<file path="config.mk">
export PLATFORM = asap7
export DESIGN_NAME = s3g_uart_top
export DESIGN_NICKNAME = d
export VERILOG_FILES = /design/src/rtl/s3g_uart_pkg.sv /design/src/rtl/s3g_uart_phy.sv /design/src/rtl/s3g_uart_top.sv
export SDC_FILE = /design/constraint.sdc
export NUM_CORES = 1
export LEC_CHECK = 0
export BUFFER_PORTS_ARGS = -buffer_cell BUFx2_ASAP7_75t_R
export CORE_ASPECT_RATIO = 2
export CORE_MARGIN = 2
export CORE_UTILIZATION = 40
export CORNER = BC
export CTS_BUF_LIST = BUFx4_ASAP7_75t_R
export DETAILED_ROUTE_END_ITERATION = 10
export PLACE_DENSITY_LB_ADDON = 0.25
export SYNTH_ARGS = -nofsm -noshare
export SYNTH_HDL_FRONTEND = slang
export SYNTH_SLANG_ARGS = --single-unit
</file>
<file path="constraint.sdc">
# times in ps, capacitances in fF
create_clock -name clk -period 699 [get_ports clk]
set_input_delay 34.95 -clock clk [delete_from_list [all_inputs] [get_ports clk]]
set_output_delay 34.95 -clock clk [all_outputs]
set_load 1 [all_outputs]
</file>
<file path="src/rtl/s3g_uart_pkg.sv">
// Shared constants, state encodings and the CRC-8 helper for the S3G bridge.
package s3g_uart_pkg;
  localparam logic [7:0] SYNC      = 8'hD5;
  localparam logic [7:0] MAX_LEN   = 8'd32;
  localparam logic [7:0] RSP_OK    = 8'h81;
  localparam logic [7:0] RSP_CRC   = 8'h83;
  localparam logic [7:0] RSP_CMD   = 8'h85;
  localparam logic [7:0] CMD_VER   = 8'h00;
  localparam logic [7:0] CMD_WR    = 8'h3C;
  localparam logic [7:0] CMD_RD    = 8'h3D;
  localparam logic [7:0] VER0      = 8'hBA;
  localparam logic [7:0] VER1      = 8'hCE;
  localparam logic [7:0] CRC_POLY  = 8'h8C;
  localparam logic [7:0] LOOP_ADDR = 8'd63;
  localparam int         TIMEOUT   = 100_000;

  typedef enum logic [2:0] {P_IDLE, P_LEN, P_PAY, P_CRC, P_EXEC} pkt_state_e;
  typedef enum logic [1:0] {R_IDLE, R_START, R_DATA, R_STOP} rx_state_e;
  typedef enum logic       {T_IDLE, T_SHIFT} tx_state_e;

  // Dallas/Maxim CRC-8, one byte, LSB first.
  function automatic logic [7:0] crc8(input logic [7:0] c, input logic [7:0] d);
    logic [7:0] r;
    r = c;
    for (int i = 0; i < 8; i++) r = (r[0] ^ d[i]) ? ((r >> 1) ^ CRC_POLY) : (r >> 1);
    return r;
  endfunction
endpackage

</file>
<file path="src/rtl/s3g_uart_phy.sv">
// DDS 16x baud enable plus 8N1 UART receiver and transmitter.
module s3g_uart_phy
  import s3g_uart_pkg::*;
#(
  parameter int CLK_FREQ = 50_000_000,
  parameter int BAUD     = 115200
) (
  input  logic       clk,
  input  logic       rst_n,
  input  logic       rx_en_i,
  input  logic       rx_i,
  output logic [7:0] rx_data_o,
  output logic       rx_done_o,
  input  logic       tx_wr_i,
  input  logic [7:0] tx_data_i,
  output logic       tx_o,
  output logic       tx_done_o
);
  localparam longint unsigned INC64 =
    ((64'(BAUD) * 64'd16 << 32) + 64'(CLK_FREQ) / 2) / 64'(CLK_FREQ);
  localparam logic [31:0] INC = INC64[31:0];

  logic [31:0] acc_q;
  logic [32:0] sum;
  logic        tick_q;
  logic [1:0]  rx_s_q;
  logic        rx;
  rx_state_e   rs_q, rs_d;
  logic [3:0]  rcnt_q, rcnt_d;
  logic [2:0]  rbit_q, rbit_d;
  logic [7:0]  rsh_q, rsh_d;
  logic        rdone_q, rdone_d;
  tx_state_e   ts_q, ts_d;
  logic [3:0]  tcnt_q, tcnt_d, tbit_q, tbit_d;
  logic [9:0]  tsh_q, tsh_d;
  logic        tdone_q, tdone_d;

  assign sum       = {1'b0, acc_q} + {1'b0, INC};
  assign rx        = rx_s_q[1];
  assign rx_data_o = rsh_q;
  assign rx_done_o = rdone_q;
  assign tx_o      = tsh_q[0];
  assign tx_done_o = tdone_q;

  // Phase accumulator, input synchronizer and FSM state registers.
  always_ff @(posedge clk or negedge rst_n) begin
    if (!rst_n) begin
      acc_q <= '0; tick_q <= 1'b0; rx_s_q <= 2'b11;
      rs_q <= R_IDLE; rcnt_q <= '0; rbit_q <= '0; rsh_q <= '0; rdone_q <= 1'b0;
      ts_q <= T_IDLE; tcnt_q <= '0; tbit_q <= '0; tsh_q <= '1; tdone_q <= 1'b0;
    end else begin
      acc_q <= sum[31:0]; tick_q <= sum[32]; rx_s_q <= {rx_s_q[0], rx_i};
      rs_q <= rs_d; rcnt_q <= rcnt_d; rbit_q <= rbit_d; rsh_q <= rsh_d; rdone_q <= rdone_d;
      ts_q <= ts_d; tcnt_q <= tcnt_d; tbit_q <= tbit_d; tsh_q <= tsh_d; tdone_q <= tdone_d;
    end
  end

  // Receiver: validate start at mid-bit, then sample every 16 ticks.
  always_comb begin
    rs_d = rs_q; rcnt_d = rcnt_q; rbit_d = rbit_q; rsh_d = rsh_q; rdone_d = 1'b0;
    case (rs_q)
      R_IDLE: if (!rx) begin rs_d = R_START; rcnt_d = '0; end
      R_START: if (tick_q) begin
        if (rcnt_q == 4'd7) begin
          rs_d = rx ? R_IDLE : R_DATA; rcnt_d = '0; rbit_d = '0;
        end else rcnt_d = rcnt_q + 4'd1;
      end
      R_DATA: if (tick_q) begin
        if (rcnt_q == 4'd15) begin
          rcnt_d = '0; rsh_d = {rx, rsh_q[7:1]}; rbit_d = rbit_q + 3'd1;
          if (rbit_q == 3'd7) rs_d = R_STOP;
        end else rcnt_d = rcnt_q + 4'd1;
      end
      R_STOP: if (tick_q) begin
        if (rcnt_q == 4'd15) begin rs_d = R_IDLE; rdone_d = rx; end
        else rcnt_d = rcnt_q + 4'd1;
      end
      default: rs_d = R_IDLE;
    endcase
    if (!rx_en_i) begin rs_d = R_IDLE; rdone_d = 1'b0; end
  end

  // Transmitter: start, 8 data bits, stop; done after the full stop bit.
  always_comb begin
    ts_d = ts_q; tcnt_d = tcnt_q; tbit_d = tbit_q; tsh_d = tsh_q; tdone_d = 1'b0;
    case (ts_q)
      T_IDLE: if (tx_wr_i) begin
        tsh_d = {1'b1, tx_data_i, 1'b0}; tcnt_d = '0; tbit_d = '0; ts_d = T_SHIFT;
      end
      T_SHIFT: if (tick_q) begin
        if (tcnt_q == 4'd15) begin
          tcnt_d = '0; tsh_d = {1'b1, tsh_q[9:1]};
          if (tbit_q == 4'd9) begin ts_d = T_IDLE; tdone_d = 1'b1; end
          else tbit_d = tbit_q + 4'd1;
        end else tcnt_d = tcnt_q + 4'd1;
      end
      default: ts_d = T_IDLE;
    endcase
  end
endmodule

</file>
<file path="src/rtl/s3g_uart_top.sv">
// AVR serial link to register-file bridge using S3G framed packets.
module s3g_uart_top
  import s3g_uart_pkg::*;
#(
  parameter int CLK_FREQ          = 50_000_000,
  parameter int AVR_BAUD_RATE     = 115200,
  parameter int EXT_BAUD_RATE     = 115200,
  parameter int CCLK_READY_CYCLES = 512
) (
  input  logic       clk,
  input  logic       rst_n,
  input  logic       cclk,
  input  logic       avr_tx,
  output logic       avr_rx,
  output logic [7:0] led
);
  localparam int CW = $clog2(CCLK_READY_CYCLES + 1);

  if (EXT_BAUD_RATE < 0) begin : g_ext_unused
  end

  logic [CW-1:0]    cc_q;
  logic             ready;
  logic [7:0]       rx_data;
  logic             rx_done, tx_line, tx_done;
  pkt_state_e       ps_q, ps_d;
  logic [16:0]      tmo_q;
  logic [7:0]       len_q, idx_q, crc_q;
  logic             crc_ok_q;
  logic [5:0][7:0]  pay_q;
  logic [31:0]      reg0_q, loop_q, rd_data;
  logic [4:0][7:0]  rp;
  logic [2:0]       rp_n;
  logic             wr_en, exec;
  logic [7:0][7:0]  fr_d, txb_q;
  logic [3:0]       fr_n, tlen_q;
  logic [2:0]       tidx_q;
  logic             txa_q, tx_wr_q;
  logic [7:0]       tx_byte_q, c;

  assign ready  = (cc_q == CW'(CCLK_READY_CYCLES));
  assign avr_rx = ready ? tx_line : 1'b1;
  assign led    = reg0_q[7:0];
  assign exec   = (ps_q == P_EXEC) && !txa_q;

  s3g_uart_phy #(.CLK_FREQ(CLK_FREQ), .BAUD(AVR_BAUD_RATE)) u_phy (
    .clk(clk), .rst_n(rst_n), .rx_en_i(ready), .rx_i(avr_tx),
    .rx_data_o(rx_data), .rx_done_o(rx_done),
    .tx_wr_i(tx_wr_q), .tx_data_i(tx_byte_q), .tx_o(tx_line), .tx_done_o(tx_done)
  );

  // Count consecutive cclk-high cycles; saturate at the ready threshold.
  always_ff @(posedge clk or negedge rst_n) begin
    if (!rst_n)     cc_q <= '0;
    else if (!cclk) cc_q <= '0;
    else if (!ready) cc_q <= cc_q + CW'(1);
  end

  // Packet receive next-state, including inter-byte timeout.
  always_comb begin
    ps_d = ps_q;
    case (ps_q)
      P_IDLE: if (rx_done && rx_data == SYNC) ps_d = P_LEN;
      P_LEN:  if (rx_done) ps_d = (rx_data == 8'd0 || rx_data > MAX_LEN) ? P_IDLE : P_PAY;
      P_PAY:  if (rx_done && idx_q == len_q - 8'd1) ps_d = P_CRC;
      P_CRC:  if (rx_done) ps_d = P_EXEC;
      P_EXEC: ps_d = P_IDLE;
      default: ps_d = P_IDLE;
    endcase
    if (ps_q != P_IDLE && ps_q != P_EXEC && !rx_done && tmo_q == 17'(TIMEOUT - 1))
      ps_d = P_IDLE;
  end

  // Decode the stored packet and assemble the response frame.
  always_comb begin
    rp = '0; rp_n = 3'd1; wr_en = 1'b0; fr_d = '0;
    rd_data = (pay_q[1] == LOOP_ADDR) ? loop_q : 32'd0;
    rp[0] = RSP_CMD;
    if (!crc_ok_q) rp[0] = RSP_CRC;
    else if (pay_q[0] == CMD_VER) begin
      rp[0] = RSP_OK; rp[1] = VER0; rp[2] = VER1; rp_n = 3'd3;
    end else if (pay_q[0] == CMD_WR && len_q == 8'd6) begin
      rp[0] = RSP_OK; wr_en = 1'b1;
    end else if (pay_q[0] == CMD_RD && len_q == 8'd2) begin
      rp[0] = RSP_OK; rp[4:1] = rd_data; rp_n = 3'd5;
    end
    c = '0;
    for (int i = 0; i < 5; i++) if (3'(i) < rp_n) c = crc8(c, rp[i]);
    fr_d[0] = SYNC;
    fr_d[1] = {5'd0, rp_n};
    for (int i = 0; i < 5; i++) fr_d[i+2] = rp[i];
    fr_d[rp_n + 3'd2] = c;
    fr_n = {1'b0, rp_n} + 4'd3;
  end

  // Packet datapath, register file and response byte sequencer.
  always_ff @(posedge clk or negedge rst_n) begin
    if (!rst_n) begin
      ps_q <= P_IDLE; tmo_q <= '0; len_q <= '0; idx_q <= '0; crc_q <= '0;
      crc_ok_q <= 1'b0; pay_q <= '0; reg0_q <= '0; loop_q <= '0;
      txa_q <= 1'b0; txb_q <= '0; tlen_q <= '0; tidx_q <= '0;
      tx_wr_q <= 1'b0; tx_byte_q <= '0;
    end else begin
      ps_q    <= ps_d;
      tmo_q   <= (ps_q != P_IDLE && !rx_done) ? tmo_q + 17'd1 : 17'd0;
      tx_wr_q <= 1'b0;
      case (ps_q)
        P_LEN: if (rx_done) begin len_q <= rx_data; idx_q <= '0; crc_q <= '0; end
        P_PAY: if (rx_done) begin
          if (idx_q < 8'd6) pay_q[idx_q[2:0]] <= rx_data;
          crc_q <= crc8(crc_q, rx_data);
          idx_q <= idx_q + 8'd1;
        end
        P_CRC: if (rx_done) crc_ok_q <= (rx_data == crc_q);
        default: ;
      endcase
      if (exec) begin
        if (wr_en && pay_q[1] == 8'd0)      reg0_q <= pay_q[5:2];
        if (wr_en && pay_q[1] == LOOP_ADDR) loop_q <= pay_q[5:2];
        txa_q <= 1'b1; txb_q <= fr_d; tlen_q <= fr_n; tidx_q <= '0;
        tx_wr_q <= 1'b1; tx_byte_q <= fr_d[0];
      end else if (txa_q && tx_done) begin
        if ({1'b0, tidx_q} + 4'd1 == tlen_q) txa_q <= 1'b0;
        else begin
          tidx_q <= tidx_q + 3'd1; tx_byte_q <= txb_q[tidx_q + 3'd1]; tx_wr_q <= 1'b1;
        end
      end
    end
  end
endmodule

</file>
==> results of run 1 <==
worst register-to-register path, stage delays in order (launching register included):
cell	delay (ps)
DFFASRHQNx1	54
AND4x1	28
AOI21x1	42
AND4x1	69
NOR3x1	34
OA33x2	38
XNOR2x1	19
AO21x2	23
AND3x2	18
OR3x2	31
NAND3x1	11
AND3x2	24
XOR2x1	18
XNOR2x1	22
XNOR2x1	24
XNOR2x1	21
AOI211x1	17
XNOR2x2	28
XOR2x2	28
XNOR2x1	15
AO22x2	17
state kept, by name, summed over array words and instances, names as in the netlist, 8 cells and up:
name	count
idx_q	8
cc_q	10
len_q	8
reg0_q	8
tmo_q	17
pay_q	48
tx_byte_q	8
u_phy.rx_data_o	8
u_phy.acc_q	31
loop_q	32
txb_q	44
crc_q	8
u_phy.tsh_q	9
metal layers:
| metal | up-vias | track usage, % |
|---|---|---|
| M7 | - | 0 |
| M6 | 0 | 0 |
| M5 | 0 | 2.81 |
| M4 | 123 | 1.04 |
| M3 | 463 | 19.9 |
| M2 | 8401 | 12.5 |
| M1 | 5268 | - |
synthesized netlist by cell type, types with 4 or more instances:
cell type    number  share of area, %
AOI21x1         112               5.8
XOR2x1            4              0.31
AND4x1           29               1.3
BUFx2            70               2.3
OR5x1            10              0.52
AOI211x1          5              0.39
XNOR2x2          80               5.7
OR2x2            30               1.2
NAND2x1          96               3.7
AO32x1            5              0.26
OR3x1            76               3.0
NOR2x1           47               1.8
INVx1            84               1.6
NOR3x1            5              0.36
OA211x2          31               1.6
AND5x1            8              0.42
OAI21x1          50               2.6
AO221x1          11              0.71
AND3x2            4              0.18
OAI22x1          14              0.91
AO21x1           60               2.3
OA21x2           63               2.9
DFFASRHQNx1     273                46
XOR2x2           28               2.0
AND2x2          144               5.6
AND3x1           67               2.6
OR4x1            15              0.68
XNOR2x1          18               1.4
cells by family (layout without fill, tap and decap cells):
group	count (synthesis)	count (layout)	share of synthesized area [%]
XOR/XNOR	130	130	9.43
other	1	273	0.0195
flip-flops	273	273	46.1
AO/OA/AOI/OAI	363	363	18.4
AND/OR/NAND/NOR	538	538	22.0
buffers and inverters	157	195	4.05
stage by stage:
stage / hold slack [ps] / worst slack (ps) / power (mW)
3_3_place_gp: 31.0 / 119 / 0.374
3_5_place_dp: 31.3 / 112 / 0.375
5_1_grt: 2.93 / 84.5 / 0.852
4_1_cts: 0.508 / 105 / 0.828
6_report: -9.69 / 103 / 0.822
2_1_floorplan: 9.16 / 171 / 0.361
power by group:
group | leakage [nW] | switching, mW | total [mW] | internal, mW
Clock | 5.54 | 0.225 | 0.454 | 0.229
Sequential | 27.8 | 0.00166 | 0.335 | 0.333
Combinational | 93.8 | 0.0278 | 0.0333 | 0.00537
what timing repair did:
item / CTS / global route
hold endpoints to repair: 40 / 4
hold buffers: 11 / 1
setup buffers: 0 / 0
layout make-up:
| class | count | share of cell area, % |
|---|---|---|
| multi-input combinational | 1031 | 45.0 |
| timing repair buffer | 30 | 0.981 |
| sequential | 273 | 41.7 |
| clock buffer | 66 | 2.71 |
| tie | 273 | 4.81 |
| clock inverter | 15 | 0.364 |
| inverter | 84 | 1.48 |
| tap | 246 | 2.89 |
path summary, 6_finish.rpt:
check                                           from                   endpoint  cells after the start
setup / recovery                pay_q[0]$_DFFE_PN0P_      txb_q[58]$_DFFE_PN0P_                     20
hold / removal                                 rst_n        cc_q[7]$_DFFE_PN0P_                      3
setup reg to reg                pay_q[0]$_DFFE_PN0P_      txb_q[58]$_DFFE_PN0P_                     20
hold reg to reg            u_phy.rx_s_q[0]$_DFF_PN1_  u_phy.rx_s_q[1]$_DFF_PN1_                      1
max in group asynchronous                      rst_n       pay_q[5]$_DFFE_PN0P_                      4
min in group clk                                cclk        cc_q[5]$_DFFE_PN0P_                      5
==> impl_metrics.tcl, run 1 <==
set metrics [dict create \
    fin_setup_tns_ps 0 \
    ys_ff_latch 273 \
    start_util_pct 40.5 \
    maxCapViolCount 0 \
    port_buffers 12 \
    cpMaxStageDelayCell "AND4x1" \
    arrival_ps 654 \
    max_freq_mhz 1680 \
    pwr_density_cell_nw_per_um2 3310 \
    async_flop_share_pct 100 \
    drt_pass1_iterations 4 \
    antenna_cells 0 \
    highest_layer "M5" \
    multi_input_area_sq_um 112 \
    cp-start-kind "flop" \
    yosysWarnings 1 \
    clock_latency_ps 75 \
    worstPathMaxFanout 15 \
    m4_length_um 177 \
    grt_pass1_vias 13500 \
    cts_tree "done" \
    synth_flop_cell "DFFASRHQNx1" \
    drive_above_1_share_pct 28.6 \
    skew_ps 5.19 \
    syn_area_sq_um 224 \
    pin_count 13 \
    m3_length_um 3090 \
    coreArea_sq_um 554 \
    hold_viol 4 \
    path_cells "AND4x1, AOI21x1, AND4x1, NOR3x1, OA33x2, XNOR2x1, AO21x2, AND3x2, OR3x2, NAND3x1, AND3x2, XOR2x1, XNOR2x1, XNOR2x1, XNOR2x1, AOI211x1, XNOR2x2, XOR2x2, XNOR2x1, AO22x2" \
    cts_htree_levels 2 \
    cts_root_buffer "BUFx4" \
    syn_inst 1462 \
    ir_drop_mv 1.51 \
    worst_pin_slew_ps 408 \
    cp_data_required_time_ps 757 \
    drtIter0Drc 367 \
    post-route-period-util_pct 85.3 \
    cpPeakStageDelay_ps 66 \
    totalWireLength_um 4940 \
    via_per_inst 7.06 \
    synth.yosys.seq_area_share_pct 46.1 \
    gp_congestion 0.594 \
    relSlewSlack_pct -27.5 \
    grt_pass1_wl_um 7560 \
    cts_resized 0 \
    fin_cells 2018 \
    vias 14300 \
    seq_area_sq_um 103 \
    synth_cell_types 41 \
    rows 123 \
    mostFrequentLayoutCells "DFFASRHQNx1 (273), TIEHIx1 (273), AND2x2 (144)" \
    cts_buffer_depth 3 \
    nets 1742 \
    postSynthAreaPerCell_sq_um 0.153 \
    path_common_cell "XNOR2x1" \
    numCtsBuffers 45 \
    outcome "finished, violations left" \
    report.final.slew_viol_count 83 \
    chipWidth_um 20.7 \
    syn_to_final_growth_pct 10.6 \
    critPathTopFamily "simple AND/OR/NAND/NOR gates" \
    dp_hpwl_um 3720 \
    postPlaceCellArea_sq_um 240 \
    fill_cells 2785 \
    crit_buf_inv 0 \
    finalInstanceArea_sq_um 248 \
    fin_util_pct 44.8 \
    period_needed_ps 596 \
    wl_m2_um 1430 \
    grt_max_degree 127 \
    grt_overflow 0 \
    clk_pin_slew_worst_paths_ps 14 \
    critical_path_class "flop to flop" \
    detail_route.wl_per_cell_um 2.45 \
    rsz0062_at_grt "no" \
    die_area_sq_um 778 \
    hold_ws_ps -9.69 \
    violations "hold timing, slew limit" \
    cts.sinks 273 \
    cp-end-kind "flop" \
    ant_nets 0 \
    setup_viol 0 \
    grt_use_total_pct 7.62 \
    hp-class "primary input to async pin" \
    route.detailed.drc 0 \
    power.leakage_nw 127 \
    rrSetupSlack_ps 103 \
    fp.dieH_um 37.5 \
    placedCellCount 1925 \
]
Note: power is estimated with default switching activity, not from simulation.
==> run 2, diff against run 1 <==
--- a/config.mk
+++ b/config.mk
@@ -5,13 +5,13 @@
 export SDC_FILE = /design/constraint.sdc
 export NUM_CORES = 1
 export LEC_CHECK = 0
-export BUFFER_PORTS_ARGS = -buffer_cell BUFx2_ASAP7_75t_R
 export CORE_ASPECT_RATIO = 2
 export CORE_MARGIN = 2
 export CORE_UTILIZATION = 40
 export CORNER = BC
 export CTS_BUF_LIST = BUFx4_ASAP7_75t_R
 export DETAILED_ROUTE_END_ITERATION = 10
+export DONT_BUFFER_PORTS = 1
 export PLACE_DENSITY_LB_ADDON = 0.25
 export SYNTH_ARGS = -nofsm -noshare
 export SYNTH_HDL_FRONTEND = slang
==> run 2 against run 1 <==
The flow now finishes without violations. Design area shrank 0.23%. Register-to-register slack improved by 5 ps. Critical endpoint is now txb_q[57]$_DFFE_PN0P_. Worst setup slack better by 5.3 ps. Clock-buffer cell count fell by 3. Hold slack improved by 14 ps.
==> impl_metrics.tcl, run 2 (synthesized netlist as in run 1, its figures left out) <==
set metrics [dict create \
    outcome "complete, no violations" \
    cts.sinks 273 \
    cp_data_required_time_ps 758 \
    drt_pass1_iterations 4 \
    hp-class "primary input to async pin" \
    clk_pin_slew_worst_paths_ps 14 \
    route.detailed.drc 0 \
    coreArea_sq_um 554 \
    pin_count 13 \
    start_util_pct 40.5 \
    cpPeakStageDelay_ps 64 \
    setup_viol 0 \
    largest_reg_flops 48 \
    totalWireLength_um 4850 \
    die_area_sq_um 778 \
    cpMaxStageDelayCell "AND4x1" \
    crit_start "pay_q[0]$_DFFE_PN0P_" \
    cp-start-kind "flop" \
    mostFrequentLayoutCells "DFFASRHQNx1 (273), TIEHIx1 (273), AND2x2 (144)" \
    vias 14200 \
    numCtsBuffers 45 \
    m3_length_um 3020 \
    m4_length_um 189 \
    relSlewSlack_pct 22.0 \
    syn_to_final_growth_pct 10.3 \
    fin_setup_tns_ps 0 \
    finalInstanceArea_sq_um 248 \
    cts_resized 0 \
    port_buffers 0 \
    hold_viol 0 \
    skew_ps 5.96 \
    drive_above_1_share_pct 28.0 \
    nets 1731 \
    cp-end-kind "flop" \
    gp_congestion 0.574 \
    grt_use_total_pct 7.45 \
    maxCapViolCount 0 \
    clock_latency_ps 75 \
    grt_overflow 0 \
    arrival_ps 650 \
    cts_tree "done" \
    path_cells "AND4x1, AOI21x1, AND4x1, NOR3x1, OA33x2, XNOR2x1, AO21x2, AND3x2, OR3x1, AND3x1, OR3x1, XOR2x2, XNOR2x1, XOR2x1, AND2x2, XNOR2x1, XNOR2x1, XNOR2x1, XOR2x1, AO22x2" \
    power.leakage_nw 127 \
    detail_route.wl_per_cell_um 2.42 \
    ir_drop_mv 1.62 \
    via_per_inst 7.09 \
    period_needed_ps 591 \
    critical_path_class "flop to flop" \
    wl_m2_um 1430 \
    cts_root_buffer "BUFx4" \
    worstPathMaxFanout 15 \
    pwr_density_cell_nw_per_um2 3280 \
    cts_buffer_depth 3 \
    postPlaceCellArea_sq_um 239 \
    path_common_cell "XNOR2x1" \
    chipWidth_um 20.7 \
    fp.dieH_um 37.5 \
    antenna_cells 0 \
    report.final.slew_viol_count 0 \
    biggestRegsByFlops "pay_q (48), txb_q (44), loop_q (32)" \
    fill_cells 2724 \
    cts_htree_levels 2 \
    rr_startpoint "pay_q[0]$_DFFE_PN0P_" \
    drtIter0Drc 316 \
    dp_hpwl_um 3600 \
    regMostFlops "pay_q" \
    grt_pass1_wl_um 7430 \
    rows 123 \
    ant_nets 0 \
    grt_max_degree 213 \
    hold_ws_ps 4.56 \
    worst_pin_slew_ps 250 \
    rsz0062_at_grt "no" \
    grt_pass1_vias 13400 \
    max_freq_mhz 1690 \
    post-route-period-util_pct 84.6 \
]
[run 2: what timing repair did]
action                                 CTS  global route
hold buffers                            13             0
endpoints found under the hold margin   97             0
setup buffers                            0             0
[run 2: routing by layer]
metal  global-route usage, %  vias to the layer above  part of all wire, %
M3                      19.4                      484                   62
M7                         0                        -                    0
M4                      1.02                      124                  3.9
M2                      12.4                     8352                   29
M6                         0                        0                    0
M1                         -                     5242                    -
M5                      2.51                        0                  4.3
[run 2: report_power, final]
part / total (mW) / switching [mW] / internal, mW
Clock: 0.443 / 0.224 / 0.219
Combinational: 0.0342 / 0.0279 / 0.00621
Sequential: 0.335 / 0.00171 / 0.333
Total: 0.812 / 0.253 / 0.558
[run 2: through the flow]
stage | power [mW] | instances | setup WS [ps] | util [%]
after global routing | 0.842 | 2004 | 92.0 | 44.7
after global placement | 0.371 | 1912 | 126 | 43.1
after floorplan | 0.361 | 1734 | 171 | -
final | 0.812 | 2004 | 108 | 44.7
after CTS | 0.816 | 2003 | 113 | 44.6
after detailed placement | 0.371 | 1912 | 117 | 43.1
[run 2: worst max-delay path, delay by kind of cell, from the launching register on]
family           cells  cell delay [ps]
flip-flops           1               53
XOR/XNOR             8              173
AND/OR/NAND/NOR      8              224
AO/OA/AOI/OAI        4              119
[run 2: path summary, 6_finish.rpt]
check	endpoint	depth (start not counted)	slack [ps]
min in group clk	u_phy.rx_s_q[0]$_DFF_PN1_	5	8
max	txb_q[57]$_DFFE_PN0P_	20	108
min	cc_q[4]$_DFFE_PN0P_	2	5
max in group asynchronous	txb_q[34]$_DFFE_PN0P_	4	462
min reg2reg	u_phy.rx_s_q[1]$_DFF_PN1_	1	32
max reg2reg	txb_q[57]$_DFFE_PN0P_	20	108
[run 2: area by class of cell]
cell class,instances,area [sq um],area share [%]
clock buffer,63,6.43,2.60
clock inverter,15,0.904,0.365
inverter,84,3.67,1.48
multi-input combinational,1031,112,45.2
sequential,273,103,41.8
tap,246,7.17,2.90
tie,273,11.9,4.82
timing repair buffer,19,2.17,0.878
==> run 3, diff against run 2 <==
--- a/config.mk
+++ b/config.mk
@@ -5,6 +5,7 @@
 export SDC_FILE = /design/constraint.sdc
 export NUM_CORES = 1
 export LEC_CHECK = 0
+export ABC_AREA = 1
 export CORE_ASPECT_RATIO = 2
 export CORE_MARGIN = 2
 export CORE_UTILIZATION = 40
==> constraint.sdc (replaced) <==
# times in ps, capacitances in fF
create_clock -name clk -period 600 [get_ports clk]
set_input_delay 30 -clock clk [delete_from_list [all_inputs] [get_ports clk]]
set_output_delay 30 -clock clk [all_outputs]
set_load 1 [all_outputs]
==> run 3 against run 2 <==
The flow now finishes with violations (setup timing). First-iteration DRC count rose by 9.8%. Combinational power rose by 20%. Global-route usage grew 0.60 points. Non-clock buffer count rose by 153. Power up 15%. Sequential power rose by 16%. Highest routed layer unchanged.
==> impl_metrics.tcl, run 3 <==
set metrics [dict create \
    cp-start-kind "flop" \
    syn_inst 1808 \
    cp-end-kind "flop" \
    cts_htree_levels 2 \
    clk_pin_slew_worst_paths_ps 14 \
    mostFrequentLayoutCells "DFFASRHQNx1 (273), TIEHIx1 (273), INVx1 (267)" \
    post-route-period-util_pct 102 \
    drive_above_1_share_pct 22.8 \
    syn_area_sq_um 247 \
    hp-class "primary input to async pin" \
    nets 2246 \
    coreArea_sq_um 609 \
    place_ws_ps -16.3 \
    pwr_density_cell_nw_per_um2 3250 \
    synth_top_area_share_pct 41.9 \
    fin_setup_tns_ps -55.1 \
    ir_drop_mv 1.50 \
    synth.yosys.seq_area_share_pct 41.9 \
    cts_tree "done" \
    rsz0062_at_grt "yes" \
    detail_route.wl_per_cell_um 2.23 \
    synth_flop_cell "DFFASRHQNx1" \
    largest_reg_flops 48 \
    hold_viol 0 \
    worst_pin_slew_ps 289 \
    yosysWarnings 1 \
    antenna_cells 0 \
    crit_start "pay_q[3]$_DFFE_PN0P_" \
    cts_buffer_depth 3 \
    cpPeakStageDelay_ps 50 \
    path_common_cell "OAI21x1" \
    rr_startpoint "pay_q[3]$_DFFE_PN0P_" \
    relSlewSlack_pct 9.75 \
    synth.most_common_cell "DFFASRHQNx1" \
    fp.dieH_um 39.2 \
    synth_common_cells "DFFASRHQNx1 (273), INVx1 (268), NOR2x1 (262)" \
    start_util_pct 40.6 \
    dp_hpwl_um 4500 \
    synth_cell_types 38 \
    regMostFlops "pay_q" \
    syn_to_final_growth_pct 16.1 \
    power.leakage_nw 163 \
    drtIter0Drc 347 \
    placedCellCount 2426 \
    rows 129 \
    ys_ff_latch 273 \
    async_flop_share_pct 100 \
    vias 16800 \
    ant_nets 0 \
    worstPathMaxFanout 6 \
    cp_data_required_time_ps 657 \
    pin_count 13 \
    setup_slack_ps -12.5 \
    cts_root_buffer "BUFx4" \
    critical_path_class "flop to flop" \
    route.detailed.drc 0 \
    numCtsBuffers 44 \
    skew_ps 6.04 \
    grt_overflow 0 \
    clock_latency_ps 74 \
    period_needed_ps 613 \
    grt_max_degree 225 \
    grt_pass1_wl_um 8580 \
    biggestRegsByFlops "pay_q (48), txb_q (44), loop_q (32)" \
    maxCapViolCount 0 \
    synth_area_leader_cell "DFFASRHQNx1" \
    synthTopCellsByArea "DFFASRHQNx1 (42%), NOR2x1 (9.3%), AO21x1 (7.1%)" \
    cts.sinks 273 \
    hold_ws_ps 11.5 \
    via_per_inst 6.63 \
    outcome "finished, violations left" \
    totalWireLength_um 5630 \
    max_freq_mhz 1630 \
    report.final.slew_viol_count 0 \
    violations "setup timing" \
    gp_congestion 0.638 \
    cpMaxStageDelayCell "DFFASRHQNx1" \
    port_buffers 0 \
    grt_pass1_vias 16300 \
    die_area_sq_um 845 \
    chipWidth_um 21.6 \
    arrival_ps 670 \
    grt_use_total_pct 8.05 \
    setup_viol 6 \
    drt_pass1_iterations 4 \
    fin_cells 2529 \
    postSynthAreaPerCell_sq_um 0.137 \
]
-- run 3: cell types whose count changed in the layout (fill, tap and decap cells not counted), moves of 22 or more --
cell,before,now
AND2x2,144,65
AO21x1,60,201
AOI21x1,112,84
BUFx3,4,144
INVx1,84,267
NAND3x1,3,25
NOR2x1,47,257
OA211x2,31,6
OA21x2,63,30
OAI21x1,50,78
OR2x2,30,5
OR3x1,76,0
XNOR2x2,80,39
XOR2x2,28,79
-- run 3: final cells by class --
| class | count | area (sq um) |
|---|---|---|
| multi-input combinational | 1204 | 129 |
| tie | 273 | 11.9 |
| sequential | 273 | 103 |
| tap | 258 | 7.52 |
| fill | 3200 | 322 |
| clock inverter | 12 | 0.714 |
| inverter | 274 | 12.1 |
| clock buffer | 63 | 6.43 |
| timing repair buffer | 172 | 16.2 |
-- run 3: critical path: cells and delay by family (launching register included) --
family                 cells  cell delay (ps)
XOR/XNOR                   6              180
AO/OA/AOI/OAI             10              153
flip-flops                 1               50
buffers and inverters      3               39
AND/OR/NAND/NOR           10              166
-- run 3: path summary, 6_finish.rpt --
| kind | depth (start not counted) | end | slack (ps) |
|---|---|---|---|
| max in group asynchronous | 7 | loop_q[17]$_DFFE_PN0P_ | 336 |
| min in group clk | 5 | cc_q[9]$_DFFE_PN0P_ | 14 |
| worst min register to register | 1 | u_phy.rx_s_q[1]$_DFF_PN1_ | 31 |
| worst max register to register | 29 | txb_q[61]$_DFFE_PN0P_ | -13 |
| worst min-delay path | 4 | u_phy.acc_q[13]$_DFF_PN0_ | 11 |
| worst max-delay path | 29 | txb_q[61]$_DFFE_PN0P_ | -13 |
-- run 3: timing repair --
| item | 4_1_cts | 5_1_grt |
|---|---|---|
| pin swaps | 17 | 10 |
| endpoints found under the hold margin | 64 | 0 |
| hold buffers | 17 | 0 |
| setup buffers | 4 | 5 |
| gates resized for setup | 11 | 9 |
| setup endpoints to repair | 7 | 8 |
-- run 3: cell families after synthesis --
group | Yosys count | synth area share [%]
AND/OR/NAND/NOR | 610 | 23.3
AO/OA/AOI/OAI | 470 | 20.2
buffers and inverters | 330 | 6.56
flip-flops | 273 | 41.9
XOR/XNOR | 124 | 8.08
other | 1 | 0.0177
-- run 3: power breakdown --
group	switching, mW	internal [mW]	total, mW
logic	0.0335	0.00754	0.0412
clock network	0.250	0.253	0.504
registers	0.000907	0.388	0.389
-- run 3: per-layer routing --
layer | routed length (um) | up-vias | track usage (%)
M1 | - | 6458 | -
M2 | 1510 | 9613 | 12.1
M3 | 3580 | 546 | 21.6
M4 | 212 | 150 | 0.995
M5 | 323 | 0 | 3.30
M6 | 0 | 0 | 0
M7 | 0 | - | 0
-- run 3: stage by stage --
step	util [%]	total power, mW	cell area, sq um
CTS	46.8	0.940	285
finish	47.1	0.933	287
global placement	45.3	0.431	276
detailed placement	45.3	0.431	276
global route	47.1	0.970	287
floorplan	-	0.419	259
